Note: the PDK is modified. The flow below ran on ASAP7 with modified .lib files, in which the cells' delays, pin capacitances and power were randomly rescaled. The results are therefore not those of the original ASAP7. The other PDK files (.lef, .gds, wire RC) are unchanged.

--- config.mk ---
export PLATFORM = asap7
export DESIGN_NAME = incr_seq_ctrl
export DESIGN_NICKNAME = d
export VERILOG_FILES = /design/src/rtl/incr_seq_ctrl.sv
export SDC_FILE = /design/constraint.sdc
export NUM_CORES = 1
export LEC_CHECK = 0
export BUFFER_PORTS_ARGS = -buffer_cell BUFx4_ASAP7_75t_R
export CAP_MARGIN = 0
export CORE_AREA = 1 1 5.9 6.1
export CORNER = TC
export CTS_CLUSTER_DIAMETER = 10
export DETAILED_ROUTE_END_ITERATION = 7
export DIE_AREA = 0 0 6.9 7.1
export GPL_TIMING_DRIVEN = 0
export PLACE_DENSITY = 0.73
export SYNTH_ARGS = -nofsm -noshare
export SYNTH_HDL_FRONTEND = slang
export SYNTH_SLANG_ARGS = --single-unit
export TC_NLDM_LIB_FILES = /design/modified/asap7sc7p5t_AO_RVT_TT_nldm_211120.lib /design/modified/asap7sc7p5t_INVBUF_RVT_TT_nldm_220122.lib /design/modified/asap7sc7p5t_OA_RVT_TT_nldm_211120.lib /design/modified/asap7sc7p5t_SIMPLE_RVT_TT_nldm_211120.lib /design/modified/asap7sc7p5t_SEQ_RVT_TT_nldm_220123.lib
--- constraint.sdc ---
# times in ps, capacitances in fF
create_clock -name clk -period 170 [get_ports clk]
set_clock_uncertainty 5 [all_clocks]
set_input_delay 25.5 -clock clk [delete_from_list [all_inputs] [get_ports clk]]
set_output_delay 25.5 -clock clk [all_outputs]
set_load 0.5 [all_outputs]
--- src/rtl/incr_seq_ctrl.sv ---
// Sequential controller around an external combinational incrementer.
// Provides start/stop/load control, a terminal limit, wrap or one-shot mode and an err flag.
module incr_seq_ctrl #(
  parameter int unsigned WIDTH = 4
) (
  input  logic             clk,
  input  logic             rst,
  input  logic             start,
  input  logic             stop,
  input  logic             load,
  input  logic [WIDTH-1:0] load_val,
  input  logic [WIDTH-1:0] limit,
  input  logic             wrap_en,
  output logic [WIDTH-1:0] inc_in,
  input  logic [WIDTH-1:0] inc_out,
  output logic [WIDTH-1:0] count,
  output logic             busy,
  output logic             done,
  output logic             carry,
  output logic             err
);

  typedef enum logic [1:0] {StIdle, StRun, StDone} state_e;

  state_e           state_q, state_d;
  logic [WIDTH-1:0] count_q, count_d;
  logic [WIDTH-1:0] count_inc;
  logic             carry_q, carry_d;
  logic             err_q, err_d;
  logic             busy_q, done_q;

  // Reference value used only to cross-check the external incrementer.
  assign count_inc = count_q + WIDTH'(1);

  always_comb begin
    state_d = state_q;
    count_d = count_q;
    carry_d = 1'b0;
    err_d   = err_q;
    unique case (state_q)
      StIdle: begin
        if (load) begin
          count_d = load_val;
        end else if (start) begin
          state_d = StRun;
        end
      end
      StRun: begin
        if (stop) begin
          state_d = StIdle;
        end else if (count_q == limit) begin
          if (wrap_en) begin
            count_d = '0;
            carry_d = 1'b1;
          end else begin
            state_d = StDone;
          end
        end else begin
          count_d = inc_out;
          if (inc_out != count_inc) begin
            err_d = 1'b1;
          end
        end
      end
      StDone: begin
        if (load) begin
          count_d = load_val;
          state_d = StIdle;
        end else if (start) begin
          count_d = '0;
          state_d = StRun;
        end
      end
      default: state_d = StIdle;
    endcase
  end

  always_ff @(posedge clk) begin
    if (rst) begin
      state_q <= StIdle;
      count_q <= '0;
      carry_q <= 1'b0;
      err_q   <= 1'b0;
      busy_q  <= 1'b0;
      done_q  <= 1'b0;
    end else begin
      state_q <= state_d;
      count_q <= count_d;
      carry_q <= carry_d;
      err_q   <= err_d;
      busy_q  <= (state_d == StRun);
      done_q  <= (state_d == StDone);
    end
  end

  assign inc_in = count_q;
  assign count  = count_q;
  assign busy   = busy_q;
  assign done   = done_q;
  assign carry  = carry_q;
  assign err    = err_q;

endmodule

--- asap7_excerpts/config.mk ---
# From asap7/config.mk (excerpt)
# A value set with ?= is a default, which the design's own settings replace.
export DONT_USE_CELLS          = *x1p*_ASAP7* *xp*_ASAP7*
export DONT_USE_CELLS          += SDF* ICG*
export IO_PLACER_H             ?= M4
export IO_PLACER_V             ?= M5
export MIN_ROUTING_LAYER       ?= M2
export MIN_CLK_ROUTING_LAYER   ?= M4
export MAX_ROUTING_LAYER       ?= M7
--- asap7_excerpts/tech.lef ---
# From asap7/lef/asap7_tech_1x_201209.lef (excerpt)
LAYER M2
  TYPE ROUTING ;
  DIRECTION HORIZONTAL ;
  WIDTH 0.018 ;
  PITCH 0.045 0.036 ;
END M2
LAYER M3
  TYPE ROUTING ;
  DIRECTION VERTICAL ;
  PITCH 0.036 ;
  WIDTH 0.018 ;
END M3
LAYER M4
  TYPE ROUTING ;
  DIRECTION HORIZONTAL ;
  PITCH 0.048 ;
  WIDTH 0.024 ;
END M4
LAYER M5
  TYPE ROUTING ;
  DIRECTION VERTICAL ;
  PITCH 0.048 ;
  WIDTH 0.024 ;
END M5
LAYER M6
  TYPE ROUTING ;
  DIRECTION HORIZONTAL ;
  PITCH 0.064 ;
  WIDTH 0.032 ;
END M6
LAYER M7
  TYPE ROUTING ;
  DIRECTION VERTICAL ;
  PITCH 0.064 ;
  WIDTH 0.032 ;
  TYPE ROUTING ;
  DIRECTION VERTICAL ;
END M7
# From asap7/lef/asap7sc7p5t_28_R_1x_220121a.lef (excerpt)
SITE asap7sc7p5t
  CLASS CORE ;
  SIZE 0.054 BY 0.270 ;
END asap7sc7p5t
--- asap7_excerpts/setRC.tcl ---
# From asap7/setRC.tcl (excerpt)
# Resistance in kohm and capacitance in fF, per um of wire. Final timing uses extracted values instead.
set_layer_rc -layer M2 -resistance 4.62311E-02 -capacitance 1.84542E-01
set_layer_rc -layer M3 -resistance 3.63251E-02 -capacitance 1.53955E-01
set_layer_rc -layer M4 -resistance 2.03083E-02 -capacitance 1.89434E-01
set_layer_rc -layer M5 -resistance 1.93005E-02 -capacitance 1.71593E-01
set_layer_rc -layer M6 -resistance 1.18619E-02 -capacitance 1.76146E-01
set_layer_rc -layer M7 -resistance 1.25311E-02 -capacitance 1.47030E-01
set_wire_rc -signal -resistance 3.23151E-02 -capacitance 1.73323E-01
set_wire_rc -clock -resistance 5.13971E-02 -capacitance 1.44549E-01
--- asap7_excerpts/modified/cells.lib ---
/* modified .lib (not the original values) */
/* An excerpt, not the whole library; the values are the modified ones that the flow read. Cells:
   for some kinds of gate, the type with the most instances after synthesis of the first run. Some
   cells of the worst setup path after synthesis of the first run are included. Some of that path's
   arcs have their delay table, with only the index points near the path's slews and loads. Where
   several tables fit an arc's edges, the slowest sets its delay; tables that set no delay on this
   path are left out. Further tables are examples, with their first few index points only. All files
   have the units and conditions of the first. Other cells, attributes and tables are omitted. */
/* /design/modified/asap7sc7p5t_AO_RVT_TT_nldm_211120.lib (modified) */
library (asap7sc7p5t_AO_RVT_TT_nldm_211120) {
  delay_model : table_lookup;
  capacitive_load_unit (1,ff);
  leakage_power_unit : "1pW";
  time_unit : "1ps";
  voltage_unit : "1V";
  input_threshold_pct_fall : 50;
  input_threshold_pct_rise : 50;
  nom_voltage : 0.7;
  output_threshold_pct_fall : 50;
  output_threshold_pct_rise : 50;
  slew_lower_threshold_pct_fall : 10;
  slew_lower_threshold_pct_rise : 10;
  slew_upper_threshold_pct_fall : 90;
  slew_upper_threshold_pct_rise : 90;
  lu_table_template (delay_template_7x7_x1) {
    variable_1 : input_net_transition;
    variable_2 : total_output_net_capacitance;
  }
  cell (AOI211x1_ASAP7_75t_R) {
    area : 0.17496;
    leakage_power () {
      value : 73.6925;
    }
    pin (Y) {
      direction : output;
      function : "(!A1 * !B * !C) + (!A2 * !B * !C)";
      max_capacitance : 46.08;
      timing () {
        related_pin : "B";
        timing_sense : negative_unate;
        timing_type : combinational;
        when : "(!A1 * A2 * !C)";
        cell_fall (delay_template_7x7_x1) {
          index_1 ("10, 20");
          index_2 ("0.72, 1.44");
          values ( \
            "8.25716, 10.2794", \
            "10.8376, 13.1552" \
          );
        }
      }
    }
    pin (A1) {
      direction : input;
      capacitance : 0.772071;
    }
    pin (A2) {
      direction : input;
      capacitance : 0.850755;
    }
    pin (B) {
      direction : input;
      capacitance : 0.827832;
    }
    pin (C) {
      direction : input;
      capacitance : 0.906339;
    }
  }
}
/* /design/modified/asap7sc7p5t_INVBUF_RVT_TT_nldm_220122.lib (modified) */
library (asap7sc7p5t_INVBUF_RVT_TT_nldm_211120) {
  lu_table_template (delay_template_7x7_x1) {
    variable_1 : input_net_transition;
    variable_2 : total_output_net_capacitance;
  }
  power_lut_template (power_template_7x7_x1) {
    variable_1 : input_transition_time;
    variable_2 : total_output_net_capacitance;
  }
  cell (BUFx2_ASAP7_75t_R) {
    area : 0.0729;
    leakage_power () {
      value : 85.9484;
    }
    pin (Y) {
      direction : output;
      function : "A";
      max_capacitance : 92.16;
      timing () {
        related_pin : "A";
        timing_sense : positive_unate;
        timing_type : combinational;
        cell_rise (delay_template_7x7_x1) {
          index_1 ("5, 10, 20");
          index_2 ("1.44, 2.88, 5.76");
          values ( \
            "10.7976, 12.9117, 16.7211", \
            "11.9311, 14.0007, 17.88", \
            "13.9909, 16.0744, 19.8671" \
          );
        }
      }
    }
    pin (A) {
      direction : input;
      capacitance : 0.496879;
    }
  }
  cell (INVx1_ASAP7_75t_R) {
    area : 0.04374;
    leakage_power () {
      value : 29.1605;
    }
    pin (Y) {
      direction : output;
      function : "!A";
      max_capacitance : 46.08;
      timing () {
        related_pin : "A";
        timing_sense : negative_unate;
        timing_type : combinational;
        cell_rise (delay_template_7x7_x1) {
          index_1 ("5, 10");
          index_2 ("0.72, 1.44, 2.88");
          values ( \
            "6.83808, 9.74284, 15.4197", \
            "8.61237, 11.4997, 17.1398" \
          );
        }
      }
      internal_power () {
        related_pin : "A";
        rise_power (power_template_7x7_x1) {
          index_1 ("5, 10, 20");
          index_2 ("0.72, 1.44, 2.88");
          values ( \
            "0.127655, 0.130995, 0.133251", \
            "0.122049, 0.1252, 0.126165", \
            "0.120083, 0.122075, 0.126035" \
          );
        }
      }
    }
    pin (A) {
      direction : input;
      capacitance : 0.756312;
    }
  }
}
/* /design/modified/asap7sc7p5t_OA_RVT_TT_nldm_211120.lib (modified) */
library (asap7sc7p5t_OA_RVT_TT_nldm_211120) {
  lu_table_template (delay_template_7x7_x1) {
    variable_1 : input_net_transition;
    variable_2 : total_output_net_capacitance;
  }
  cell (OAI21x1_ASAP7_75t_R) {
    area : 0.11664;
    leakage_power () {
      value : 61.6374;
    }
    pin (Y) {
      direction : output;
      function : "(!A1 * !A2) + (!B)";
      max_capacitance : 46.08;
      timing () {
        related_pin : "A1";
        timing_sense : negative_unate;
        timing_type : combinational;
        cell_rise (delay_template_7x7_x1) {
          index_1 ("5, 10");
          index_2 ("0.72, 1.44");
          values ( \
            "6.30228, 8.04065", \
            "7.22765, 8.98347" \
          );
        }
      }
    }
    pin (A1) {
      direction : input;
      capacitance : 0.967788;
    }
    pin (A2) {
      direction : input;
      capacitance : 0.828672;
    }
    pin (B) {
      direction : input;
      capacitance : 1.0881;
    }
  }
}
/* /design/modified/asap7sc7p5t_SIMPLE_RVT_TT_nldm_211120.lib (modified) */
library (asap7sc7p5t_SIMPLE_RVT_TT_nldm_211120) {
  lu_table_template (delay_template_7x7_x1) {
    variable_1 : input_net_transition;
    variable_2 : total_output_net_capacitance;
  }
  power_lut_template (power_template_7x7_x1) {
    variable_1 : input_transition_time;
    variable_2 : total_output_net_capacitance;
  }
  cell (AND4x1_ASAP7_75t_R) {
    area : 0.10206;
    leakage_power () {
      value : 71.8597;
    }
    pin (Y) {
      direction : output;
      function : "(A * B * C * D)";
      max_capacitance : 46.08;
      timing () {
        related_pin : "D";
        timing_sense : positive_unate;
        timing_type : combinational;
        cell_rise (delay_template_7x7_x1) {
          index_1 ("5, 10, 20");
          index_2 ("0.72, 1.44");
          values ( \
            "30.7721, 35.099", \
            "31.7168, 36.0432", \
            "33.3376, 37.6569" \
          );
        }
      }
    }
    pin (A) {
      direction : input;
      capacitance : 0.749221;
    }
    pin (B) {
      direction : input;
      capacitance : 0.696176;
    }
    pin (C) {
      direction : input;
      capacitance : 0.692123;
    }
    pin (D) {
      direction : input;
      capacitance : 0.715402;
    }
  }
  cell (AND4x2_ASAP7_75t_R) {
    area : 0.11664;
    pin (Y) {
      direction : output;
      function : "(A * B * C * D)";
      max_capacitance : 92.16;
      timing () {
        related_pin : "C";
        timing_sense : positive_unate;
        timing_type : combinational;
        cell_rise (delay_template_7x7_x1) {
          index_1 ("5, 10, 20");
          index_2 ("5.76, 11.52, 23.04");
          values ( \
            "49.7083, 63.2672, 87.9279", \
            "50.8176, 64.3753, 89.0362", \
            "52.7504, 66.2951, 90.9665" \
          );
        }
      }
    }
    pin (A) {
      direction : input;
      capacitance : 0.748569;
    }
    pin (B) {
      direction : input;
      capacitance : 0.694455;
    }
    pin (C) {
      direction : input;
      capacitance : 0.691341;
    }
    pin (D) {
      direction : input;
      capacitance : 0.712928;
    }
  }
  cell (NAND2x1_ASAP7_75t_R) {
    area : 0.08748;
    leakage_power () {
      value : 51.0919;
    }
    pin (Y) {
      direction : output;
      function : "(!A) + (!B)";
      max_capacitance : 46.08;
      timing () {
        related_pin : "A";
        timing_sense : negative_unate;
        timing_type : combinational;
        cell_rise (delay_template_7x7_x1) {
          index_1 ("5, 10");
          index_2 ("0.72, 1.44, 2.88");
          values ( \
            "9.75447, 12.5408, 17.9754", \
            "11.3669, 14.2448, 19.6612" \
          );
        }
      }
    }
    pin (A) {
      direction : input;
      capacitance : 1.01989;
    }
    pin (B) {
      direction : input;
      capacitance : 1.02004;
    }
  }
  cell (NOR3x1_ASAP7_75t_R) {
    area : 0.16038;
    leakage_power () {
      value : 43.0956;
    }
    pin (Y) {
      direction : output;
      function : "(!A * !B * !C)";
      max_capacitance : 46.08;
      timing () {
        related_pin : "A";
        timing_sense : negative_unate;
        timing_type : combinational;
        cell_rise (delay_template_7x7_x1) {
          index_1 ("5, 10, 20");
          index_2 ("0.72, 1.44, 2.88");
          values ( \
            "8.70518, 11.5435, 17.057", \
            "9.98459, 12.9017, 18.3741", \
            "12.2616, 15.6162, 21.112" \
          );
        }
      }
    }
    pin (A) {
      direction : input;
      capacitance : 1.18426;
    }
    pin (B) {
      direction : input;
      capacitance : 1.15039;
    }
    pin (C) {
      direction : input;
      capacitance : 1.11168;
    }
  }
  cell (OR3x1_ASAP7_75t_R) {
    area : 0.08748;
    leakage_power () {
      value : 55.3204;
    }
    pin (Y) {
      direction : output;
      function : "(A) + (B) + (C)";
      max_capacitance : 46.08;
      timing () {
        related_pin : "C";
        timing_sense : positive_unate;
        timing_type : combinational;
        cell_rise (delay_template_7x7_x1) {
          index_1 ("40, 80");
          index_2 ("0.72, 1.44, 2.88");
          values ( \
            "19.8618, 22.5011, 27.471", \
            "24.9312, 27.6049, 32.4844" \
          );
        }
      }
      internal_power () {
        related_pin : "C";
        rise_power (power_template_7x7_x1) {
          index_1 ("5, 10, 20");
          index_2 ("0.72, 1.44");
          values ( \
            "0.105292, 0.109698", \
            "0.10141, 0.105734", \
            "0.0973694, 0.10075" \
          );
        }
      }
    }
    pin (A) {
      direction : input;
      capacitance : 0.632915;
    }
    pin (B) {
      direction : input;
      capacitance : 0.591776;
    }
    pin (C) {
      direction : input;
      capacitance : 0.592082;
    }
  }
  cell (XOR2x1_ASAP7_75t_R) {
    area : 0.17496;
    leakage_power () {
      value : 143.884;
    }
    pin (Y) {
      direction : output;
      function : "(A * !B) + (!A * B)";
      max_capacitance : 46.08;
      timing () {
        related_pin : "A";
        timing_sense : positive_unate;
        timing_type : combinational;
        when : "!B";
        cell_rise (delay_template_7x7_x1) {
          index_1 ("20, 40, 80");
          index_2 ("0.72, 1.44, 2.88");
          values ( \
            "15.4799, 17.6219, 21.7314", \
            "18.7501, 20.8901, 24.9929", \
            "23.2048, 25.3296, 29.3783" \
          );
        }
      }
    }
    pin (A) {
      direction : input;
      capacitance : 1.38229;
    }
    pin (B) {
      direction : input;
      capacitance : 1.38555;
    }
  }
}
/* /design/modified/asap7sc7p5t_SEQ_RVT_TT_nldm_220123.lib (modified) */
library (asap7sc7p5t_SEQ_RVT_TT_nldm_220123) {
  lu_table_template (delay_template_7x7) {
    variable_1 : input_net_transition;
    variable_2 : total_output_net_capacitance;
  }
  power_lut_template (passive_power_template_7x1) {
    variable_1 : input_transition_time;
  }
  cell (DFFHQNx1_ASAP7_75t_R) {
    area : 0.2916;
    leakage_power () {
      value : 137.842;
    }
    pin (QN) {
      direction : output;
      function : "IQN";
      max_capacitance : 46.08;
      timing () {
        related_pin : "CLK";
        timing_sense : non_unate;
        timing_type : rising_edge;
        cell_rise (delay_template_7x7) {
          index_1 ("5, 10");
          index_2 ("1.44, 2.88, 5.76, 11.52");
          values ( \
            "34.1606, 39.3986, 48.1816, 63.7806", \
            "35.3032, 40.5423, 49.3242, 64.9231" \
          );
        }
      }
    }
    pin (CLK) {
      direction : input;
      capacitance : 0.441504;
      internal_power () {
        when : "(!D * !QN)";
        fall_power (passive_power_template_7x1) {
          index_1 ("5, 10, 20");
          values ( \
            "0.631221, 0.627446, 0.620957" \
          );
        }
      }
    }
    pin (D) {
      direction : input;
      capacitance : 0.519704;
    }
    ff (IQN,IQNN) {
      clocked_on : "CLK";
      next_state : "!D";
    }
  }
}
Results with the modified .lib:
# Word-level counts from Yosys, hierarchy flattened
# Index checks and enable logic that the tools add are counted.
# W data, S select, Z words.
# word_totals
regBits	10
latchBits	0
mem_bits_rw	0
romBits	0
in_bits	18
out_inout_bits	12
elab_cells	40
mem_count	0
# op_classes
addsub	1
mul	0
div	0
magnitude_cmp	0
eq_ne	10
shifts	0
mux	15
bitwise	3
n_reduce_logical	5
# ops
cell	count
$mux W4	6
$mux W2	6
$pmux W4 S3	1
$ne A3 B3 Y1 const B	2
$pmux W2 S3	1
$reduce_and A5 Y1	1
$add A4 B1 Y4 const B	1
$eq A2 B1 Y1 const B	2
$eq A2 B2 Y1 const B	2
$eq A4 B4 Y1	1
$ne A2 B2 Y1 const B	2
$ne A4 B4 Y1	1
$reduce_and A4 Y1	1
$reduce_or A4 Y1	1
$not A1 Y1	3
$reduce_bool A3 Y1	1
$logic_not A2 Y1	1
$mux W1	1

# Logic depth before layout (Yosys ltp)
# Gate-level depths: netlist of the first run.
# logic_depth
ltp_word	5
ltp_mapped	6
mapped_depth_nobuf	5

# Least setup slack after synthesis of the first run
# Ideal clock, no wire load.
# synth_timing
path_kind	register to register
from	register count_q[2] (netlist: count[2])
to	register count_q[2] (netlist: count[2])
setup_time_ps	5.5
arrival_time_ps	179.4
required_ps	159.5
path_slack_ps	-19.8
stages_incl_launch_ff	6
n_path_buf	0
synth_period_minus_slack_ps	189.8
cell_sequence	DFFHQNx1 -> XOR2x1 -> AND4x2 -> OR3x1 -> AND4x1 -> AOI211x1
# synth_between
elab_chain_len	4
word_cells_on_any_way	6
classes_between	eq/ne (2); mux (3); reduce/logical (1)
# synth_rtl
item	line_no	text
start, declared	26	logic [WIDTH-1:0] count_q, count_d;
start signal, assigned	88	count_q <= count_d;
$eq A4 B4 Y1 *	51	end else if (count_q == limit) begin
$mux W4	51	
$mux W4	49	if (stop) begin
$pmux W4 S3	40	unique case (state_q)
# Mark *: on every way between the ends. The rest lies on a longest branch, timed or not. The select of a mux whose other input is x is not followed.
# A chain may end at the register's enable or synchronous reset.

# Worst setup path in the final report of the first run
# layout_timing
from	register count_q[3] (netlist: count[3])
to	register count_q[1] (netlist: count[1])
# Same word-level chain as after synthesis.

# The excerpt's cells in the synthesized netlist of the first run
# synth_cell_usage
lib_cell	count	area_um2
INVx1	19	0.831
OR3x1	12	1.050
DFFHQNx1	8	2.333
AND4x1	5	0.510
BUFx2	5	0.364
AOI211x1	4	0.700
XOR2x1	3	0.525
NAND2x1	3	0.262
AND4x2	2	0.233
OAI21x1	2	0.233
NOR3x1	1	0.160
types not in the excerpt (13)	22	2.552
total	86	9.754

# Cell delays on the worst setup path before layout of the first run
# Ideal clock, no wire load.
# synth_launch
path_kind	register to register
launch_clock_arrival_ps	0.0
# synth_path_arcs
lib_cell	arc	edge_in_out	input_transition_ps	fanout	output_load_fF	cell_delay_ps
DFFHQNx1	CLK -> QN	rise -> rise	0.0	5	4.84	44.2
XOR2x1	A -> Y	rise -> rise	35.1	1	0.69	17.9
AND4x2	C -> Y	rise -> rise	12.4	9	7.52	55.4
OR3x1	C -> Y	rise -> rise	45.0	1	0.72	20.5
AND4x1	D -> Y	rise -> rise	8.9	1	0.81	32.1
AOI211x1	B -> Y	rise -> fall	16.5	1	0.52	9.3
# synth_capture
arrival_time_ps	179.4
required_ps	159.5
path_slack_ps	-19.8

Results with the modified .lib:
==> results.yml, run 1 <==
critical_path:
  cp_max_fo: 5
  startpoint_type: "register"
  rr_worst_depth: 6
  cp.required_ps: 182
  crit_buf_inv: 1
  crit_path_max_incr_delay_ps: 37
  crit_family: "simple AND/OR/NAND/NOR gates"
  path_cells: "XOR2x2, AND4x2, BUFx6f, OR3x1, AND4x1, AOI211x1"
  worstPathArrival_ps: 191
  cp.depth: 6
  cpMaxStageDelayCell: "AND4x2"
  end_kind: "register"
  worstSetupPathType: "reg2reg"
  r2r_start: "count[3]$_SDFFE_PP0P_"
  crit_start: "count[3]$_SDFFE_PP0P_"
place:
  gp_congestion: 0.471
  dp_cells: 150
  port_buffers: 28
  pre_cts_ws_ps: -29.0
  dpl.hpwl_um: 164
drt:
  routed_via_density: 5.03
  route.detailed.drc: 0
  drt_wl_total_um: 200
  dr.pass1.iters: 2
  drt-wirelength-per-cell_um: 1.26
  first_iter_violations: 4
  wl_m2_um: 75
  wl_m4_um: 19
  drtAntennaViolNets: 0
  route.m3.wl_um: 99
  vias: 800
timing:
  max_slew_margin: 0.856
  period_share: 1.05
  worstMarginPinSlew_ps: 45.9
  tns_ps: -33.4
  fmax_mhz: 5580
  hold_viol: 0
  layout_setup_ws_ps: -9.28
  finalWorstPathRequiredPeriod_ps: 179
  rsz0062_at_grt: "true"
  final-setup-viol-count: 5
  drv_slew: 0
die:
  num_rows: 18
  io_pins: 30
  die_area_um2: 49.0
  die_y_um: 7.10
  coreArea_um2: 23.6
  start_util: 0.413
  die-width_um: 6.90
finish:
  fin_cells: 159
  syn_to_final_growth_pct: 47.7
  antenna_cells: 0
  final_cell_mix: "BUFx4 (28), INVx1 (19), OR3x1 (12)"
  drive_above_1_share: 0.480
  fin_nets: 143
  final_common_cell: "BUFx4"
worst_hold_path:
  hold_path_class: "in2reg"
  hold_start: "rst"
  whs_path_depth: 2
synthesis:
  synth.cell_area_um2: 9.75
  ys.flop_type: "DFFHQNx1"
  ys_ff_latch: 8
  synth_async_sr_flop_share: 0
  netlist_instances: 86
  avgSynthCellArea_um2: 0.113
  syn-num-nets: 104
  synth_seq_area_share: 0.239
  synth_warnings: 1
  yosysUniqueCellTypes: 24
cts:
  clk_latency_ps: 22
  clockRootBuffer: "BUFx2"
  cts_htree_levels: 1
  cts_buffer_depth: 2
  clk_pin_slew_ps: 9
  cts_tree: "built"
  cts.sinks: 8
  postCtsHoldBufs: 0
  numCtsBuffers: 3
power:
  clkPwrFrac: 0.184
  p_sw_mw: 0.0497
  p_leak_nw: 8.25
  intPower_mw: 0.130
  seqPwrFrac: 0.393
  p_comb_frac: 0.423
  netSwitchingFraction: 0.277
  powerDensity_nw_per_um2: 12500
  ir_drop_mv: 5.80
  finalPower_mw: 0.179
global_route:
  track_usage: 0.0568
  grt_max_degree: 7
  grt_overflow: 0
  grt_pass1_wl_um: 363
  grt_pass1_vias: 876
outcome:
  violations: "negative setup slack"
  status: "finished with violations"
flow_run:
  maxCapViolations: 0
## per-layer routing
layer / share of wire / up-vias / global-route usage
M6: 0 / 0 / 0
M3: 0.50 / 43 / 0.125
M2: 0.38 / 394 / 0.108
M1: - / 352 / -
M7: 0 / - / 0
M4: 0.095 / 11 / 0.0301
M5: 0.025 / 0 / 0.0114
## layout make-up
type / count / area, µm²
Fill cell: 152 / 9.21
Multi-Input combinational cell: 50 / 5.85
Timing Repair Buffer: 36 / 3.63
Sequential cell: 8 / 2.35
Tap cell: 36 / 1.05
Inverter: 21 / 0.948
Buffer: 5 / 0.365
Clock buffer: 3 / 0.219
## worst paths after layout
check / slack, ps / endpoint
worst max-delay path: -9 / count[1]$_SDFFE_PP0P_
worst min-delay path: 11 / err$_SDFFE_PP0P_
worst max register to register: -9 / count[1]$_SDFFE_PP0P_
worst min register to register: 30 / err$_SDFFE_PP0P_
## power groups by stage
| stage | Clock [mW] | Sequential, mW | Combinational (mW) |
|---|---|---|---|
| 6_report | 0.0331 | 0.0705 | 0.0758 |
| 5_1_grt | 0.0364 | 0.0707 | 0.0796 |
| 4_1_cts | 0.0336 | 0.0698 | 0.0802 |
| 3_5_place_dp | 0 | 0.0722 | 0.0716 |
| 3_3_place_gp | 0 | 0.0722 | 0.0712 |
| 2_1_floorplan | 0 | 0.0717 | 0.0479 |
## kinds of logic after synthesis
family,count (synthesis),share of synthesized area
DFF,8,0.239
buffers and inverters,28,0.161
AOI/OAI and AO/OA,13,0.170
and+or+nand+nor,31,0.326
xor gates and xnor gates,6,0.103
## synthesized netlist by cell type (3+ instances only)
master / count / area share
AND2x2: 3 / 0.027
AND3x1: 3 / 0.027
AND4x1: 5 / 0.052
AOI211x1: 4 / 0.072
BUFx2: 5 / 0.037
DFFHQNx1: 8 / 0.24
INVx1: 19 / 0.085
NAND2x1: 3 / 0.027
OR3x1: 12 / 0.11
XOR2x1: 3 / 0.054
XOR2x2: 3 / 0.049
## per-stage QoR
stage | utilization | hold slack [ps] | cell area (µm²)
floorplan | - | 27.4 | 9.75
global placement | 0.578 | 30.5 | 13.7
detailed placement | 0.578 | 30.9 | 13.7
CTS | 0.622 | 12.0 | 14.7
global route | 0.610 | 11.5 | 14.4
finish | 0.610 | 11.4 | 14.4
## registers in the layout, summed over array words and instances (netlist names)
| signal | flops |
|---|---|
| done | 1 |
| count | 4 |
| carry | 1 |
| err | 1 |
| state_q | 1 |
## what timing repair did
| action | 4_1_cts | 5_1_grt |
|---|---|---|
| gates cloned | 1 | 0 |
| gates resized for setup | 3 | 0 |
| setup endpoints to repair | 8 | 7 |
| pin swaps | 14 | 7 |
| setup buffers | 7 | 0 |
(Power assumes the default switching activity.)
==> run 2: changes to the inputs <==
--- a/config.mk
+++ b/config.mk
@@ -6,7 +6,7 @@
 export NUM_CORES = 1
 export LEC_CHECK = 0
 export BUFFER_PORTS_ARGS = -buffer_cell BUFx4_ASAP7_75t_R
-export CAP_MARGIN = 0
+export CAP_MARGIN = 25
 export CORE_AREA = 1 1 5.9 6.1
 export CORNER = TC
 export CTS_CLUSTER_DIAMETER = 10
==> constraint.sdc (replaced) <==
# times in ps, capacitances in fF
create_clock -name clk -period 170 [get_ports clk]
set_clock_uncertainty 5 [all_clocks]
set_input_delay 34 -clock clk [delete_from_list [all_inputs] [get_ports clk]]
set_output_delay 34 -clock clk [all_outputs]
set_load 0.5 [all_outputs]
Results with the modified .lib:
==> run 2 against run 1 <==
Net effect:
- the run still ends with negative setup slack unresolved
- combinational power is essentially flat
- cell area is the same
- utilization is the same
- critical endpoint unchanged
- largest cell class unchanged
- largest power group unchanged
- highest routed layer unchanged
==> results.yml, run 2 (synthesis results as in run 1) <==
drt:
  vias: 800
  dr.pass1.iters: 2
  routed_via_density: 5.03
  route.detailed.drc: 0
  first_iter_violations: 4
  drt_wl_total_um: 200
  wl_m2_um: 75
  wl_m4_um: 19
  route.m3.wl_um: 99
  drtAntennaViolNets: 0
  drt-wirelength-per-cell_um: 1.26
critical_path:
  worstSetupPathType: "reg2reg"
  worstPathArrival_ps: 191
  reg2reg_slack_ps: -9
  cp.required_ps: 182
  cp_max_fo: 5
  end_kind: "register"
  r2r-end: "count[1]$_SDFFE_PP0P_"
  r2r_start: "count[3]$_SDFFE_PP0P_"
  rr_worst_depth: 6
  startpoint_type: "register"
die:
  io_pins: 30
  coreArea_um2: 23.6
  die_y_um: 7.10
  num_rows: 18
  die-width_um: 6.90
  start_util: 0.413
  die_area_um2: 49.0
place:
  port_buffers: 28
  pre_cts_ws_ps: -32.4
  dpl.hpwl_um: 164
  gp_congestion: 0.471
  postPlaceCellArea_um2: 13.7
power:
  powerDensity_nw_per_um2: 12500
  p_leak_nw: 8.25
  p_comb_frac: 0.423
  netSwitchingFraction: 0.277
  intPower_mw: 0.130
  seqPwrFrac: 0.393
  clkPwrFrac: 0.184
  ir_drop_mv: 5.80
  finalPower_mw: 0.179
  p_sw_mw: 0.0497
timing:
  worstMarginPinSlew_ps: 45.9
  rsz0062_at_grt: "true"
  layout_setup_ws_ps: -9.28
  finalWorstPathRequiredPeriod_ps: 179
  hold_viol: 0
  period_share: 1.05
  final-setup-viol-count: 5
  tns_ps: -33.4
  drv_slew: 0
  max_slew_margin: 0.856
  fmax_mhz: 5580
worst_hold_path:
  hold_start: "rst"
  whs_path_depth: 2
  hold_path_end: "err$_SDFFE_PP0P_"
  hold_path_class: "in2reg"
global_route:
  track_usage: 0.0568
  grt_pass1_vias: 876
  grt_pass1_wl_um: 363
  grt_overflow: 0
  grt_max_degree: 7
finish:
  fillers: 152
  final_common_cell: "BUFx4"
  largest_reg_flops: 4
  drive_above_1_share: 0.480
  final_cell_mix: "BUFx4 (28), INVx1 (19), OR3x1 (12)"
  fin_nets: 143
  antenna_cells: 0
  syn_to_final_growth_pct: 47.7
  design_area_um2: 14.4
cts:
  clk_latency_ps: 22
  numCtsBuffers: 3
  clockRootBuffer: "BUFx2"
  clk_pin_slew_ps: 9
  cts.sinks: 8
  postCtsHoldBufs: 0
  cts_htree_levels: 1
  cts_tree: "built"
  cts_buffer_depth: 2
outcome:
  violations: "negative setup slack"
  status: "finished with violations"
flow_run:
  maxCapViolations: 0
-- run 2: cell counts in the layout (fill, tap and decap cells not counted) --
Identical to the previous run, type by type.
-- run 2: metal layers --
metal,vias up,track usage,share of wire
M7,-,0,0
M6,0,0,0
M5,0,0.0114,0.025
M4,11,0.0301,0.095
M3,43,0.125,0.50
M2,394,0.108,0.38
M1,352,-,-
-- run 2: final cells by class --
class	count	area (µm²)	share of cell area
multi-input combinational	50	5.85	0.406
timing repair buffer	36	3.63	0.252
sequential	8	2.35	0.163
tap	36	1.05	0.0729
inverter	21	0.948	0.0658
buffer	5	0.365	0.0253
clock buffer	3	0.219	0.0152
-- run 2: worst max-delay path, cell delays in order (launching register included) --
cell      delay, ps
DFFHQNx1         35
XOR2x2           24
AND4x2           37
BUFx6f           13
OR3x1            14
AND4x1           33
AOI211x1         10
-- run 2: worst max path at each step --
stage | start | end | cells past startpoint
floorplan | count[3]$_SDFFE_PP0P_ | count[2]$_SDFFE_PP0P_ | 5
global placement | limit[3] | count[0]$_SDFFE_PP0P_ | 6
detailed placement | limit[3] | count[1]$_SDFFE_PP0P_ | 6
CTS | count[3]$_SDFFE_PP0P_ | count[1]$_SDFFE_PP0P_ | 6
global route | count[3]$_SDFFE_PP0P_ | count[1]$_SDFFE_PP0P_ | 6
finish | count[3]$_SDFFE_PP0P_ | count[1]$_SDFFE_PP0P_ | 6
-- run 2: what timing repair did --
item | 4_1_cts | 5_1_grt
gates cloned | 1 | 0
endpoints found under the setup margin | 8 | 7
pin swaps | 14 | 7
gates resized for setup | 3 | 0
hold endpoints to repair | 0 | 0
setup buffers | 7 | 0
-- run 2: through the flow --
stage | utilization | cells | hold WS [ps]
detailed placement | 0.578 | 150 | 30.9
CTS | 0.622 | 161 | 20.5
finish | 0.610 | 159 | 19.9
floorplan | - | 86 | 29.6
global route | 0.610 | 159 | 20.0
global placement | 0.578 | 150 | 30.5
-- run 2: power by group through the flow --
stage | Clock [mW] | Sequential [mW] | Combinational (mW)
global route | 0.0364 | 0.0707 | 0.0796
detailed placement | 0 | 0.0722 | 0.0716
finish | 0.0331 | 0.0705 | 0.0758
global placement | 0 | 0.0722 | 0.0712
floorplan | 0 | 0.0717 | 0.0479
CTS | 0.0336 | 0.0698 | 0.0802
==> run 3: changes to the inputs <==
--- a/config.mk
+++ b/config.mk
@@ -13,7 +13,8 @@
 export DETAILED_ROUTE_END_ITERATION = 7
 export DIE_AREA = 0 0 6.9 7.1
 export GPL_TIMING_DRIVEN = 0
-export PLACE_DENSITY = 0.73
+export PLACE_DENSITY = 0.71
+export SETUP_SLACK_MARGIN = 5.0
 export SYNTH_ARGS = -nofsm -noshare
 export SYNTH_HDL_FRONTEND = slang
 export SYNTH_SLANG_ARGS = --single-unit
Results with the modified .lib:
==> run 3 against run 2 <==
Net effect:
- the run still ends with negative setup slack unresolved
- combinational power is 11% higher
- worst hold slack about the same
- sequential share of layout area down 0.81 points
- final cell count increased by 2.5%
- clock-buffer cell count stayed put
- first-iteration DRC count down 25%
- total power rose by 5.1%
- die area unchanged
- cell area increased by 4.6%
- wire length is the same
- via count grew 2.8%
- register-to-register slack hardly changed
==> results.yml, run 3 (synthesis results as in run 1) <==
critical_path:
  startpoint_type: "register"
  r2r_start: "count[1]$_SDFFE_PP0P_"
  crit_start: "count[1]$_SDFFE_PP0P_"
  cp.required_ps: 179
  path_cells: "BUFx6f, BUFx3, BUFx12f, OR3x1, AND4x1, OR3x1, AO21x1, AOI21x1"
  crit_path_max_incr_delay_ps: 33
  worstPathArrival_ps: 189
  cp_common_cell: "OR3x1"
  cpMaxStageDelayCell: "DFFHQNx1"
  rr_worst_depth: 8
  cp_max_fo: 6
  end_kind: "register"
  worstSetupPathType: "reg2reg"
finish:
  drive_above_1_share: 0.488
  syn_to_final_growth_pct: 54.4
  final_common_cell: "BUFx4"
  fillers: 133
  fin_nets: 147
  fin_util: 0.638
  fin_cells: 163
  final_cell_mix: "BUFx4 (28), INVx1 (19), OR3x1 (12)"
  antenna_cells: 0
  largest_reg_flops: 4
cts:
  cts_htree_levels: 1
  postCtsHoldBufs: 0
  clockRootBuffer: "BUFx2"
  numCtsBuffers: 3
  clk_pin_slew_ps: 10
  cts_tree: "built"
  cts.sinks: 8
  clk_latency_ps: 23
  cts_buffer_depth: 2
place:
  gp_congestion: 0.483
  port_buffers: 28
  dpl.hpwl_um: 155
  dp_cells: 150
power:
  finalPower_mw: 0.189
  p_leak_nw: 9.07
  ir_drop_mv: 6.21
  powerDensity_nw_per_um2: 12500
global_route:
  grt_overflow: 0
  grt_pass1_vias: 855
  grt_pass1_wl_um: 349
  track_usage: 0.0553
  grt_max_degree: 7
timing:
  layout_setup_ws_ps: -10.2
  final-setup-viol-count: 7
  finalWorstPathRequiredPeriod_ps: 180
  fmax_mhz: 5550
  max_slew_margin: 0.866
  hold_viol: 0
  worstMarginPinSlew_ps: 42.8
  holdWs_ps: 19.8
  period_share: 1.06
  drv_slew: 0
  tns_ps: -46.1
  rsz0062_at_grt: "true"
die:
  io_pins: 30
  die-width_um: 6.90
  start_util: 0.413
  coreArea_um2: 23.6
  num_rows: 18
  die_y_um: 7.10
  die_area_um2: 49.0
outcome:
  status: "finished with violations"
  violations: "negative setup slack"
drt:
  dr.pass1.iters: 3
  drtAntennaViolNets: 0
  drt-wirelength-per-cell_um: 1.23
  first_iter_violations: 3
  route.detailed.drc: 0
  vias: 822
  routed_via_density: 5.04
  drt_wl_total_um: 200
worst_hold_path:
  hold_start: "rst"
  whs_path_depth: 2
  hold_path_class: "in2reg"
flow_run:
  maxCapViolations: 0
## run 3: metal layers
metal / GRT usage / vias up / routed length, µm
M1: - / 358 / -
M5: 0.0413 / 0 / 19
M7: 0 / - / 0
M3: 0.110 / 44 / 98
M6: 0 / 0 / 0
M2: 0.106 / 397 / 70
M4: 0.0150 / 23 / 12
## run 3: worst max-delay path: cells and delay by family (launching register included)
family | cells | cell delay (ps)
buf+inv | 3 | 34
simple gates | 3 | 71
compound gates | 2 | 27
flops | 1 | 33
## run 3: timing repair
action                                  CTS  global route
cloned                                    1             0
resized for setup                         2             4
pin swaps                                 9             9
endpoints found under the setup margin    8             8
setup buffers                             7             2
## run 3: final cells by class
class / instances / area [µm²] / area share
inverter: 21 / 0.948 / 0.0629
multi-input combinational: 50 / 5.85 / 0.388
sequential: 8 / 2.33 / 0.155
tap: 36 / 1.05 / 0.0697
timing repair buffer: 38 / 4.01 / 0.266
buffer: 7 / 0.656 / 0.0436
clock buffer: 3 / 0.219 / 0.0145
## run 3: final timing paths
check / end / slack, ps
max: err$_SDFFE_PP0P_ / -10
max reg2reg: err$_SDFFE_PP0P_ / -10
min: err$_SDFFE_PP0P_ / 20
min reg2reg: err$_SDFFE_PP0P_ / 31
## run 3: per-stage QoR
step / cell area [µm²] / setup WS, ps
3_5_place_dp: 13.7 / -31.0
2_1_floorplan: 9.75 / -18.7
3_3_place_gp: 13.7 / -31.3
4_1_cts: 14.7 / -6.45
6_report: 15.1 / -10.2
5_1_grt: 15.1 / -14.0
## run 3: report_power, final
group,total (mW),switching (mW),leakage [nW],internal (mW)
clock network,0.0348,0.0182,0.129,0.0166
registers,0.0695,0.00241,1.07,0.0671
logic,0.0843,0.0324,7.87,0.0519
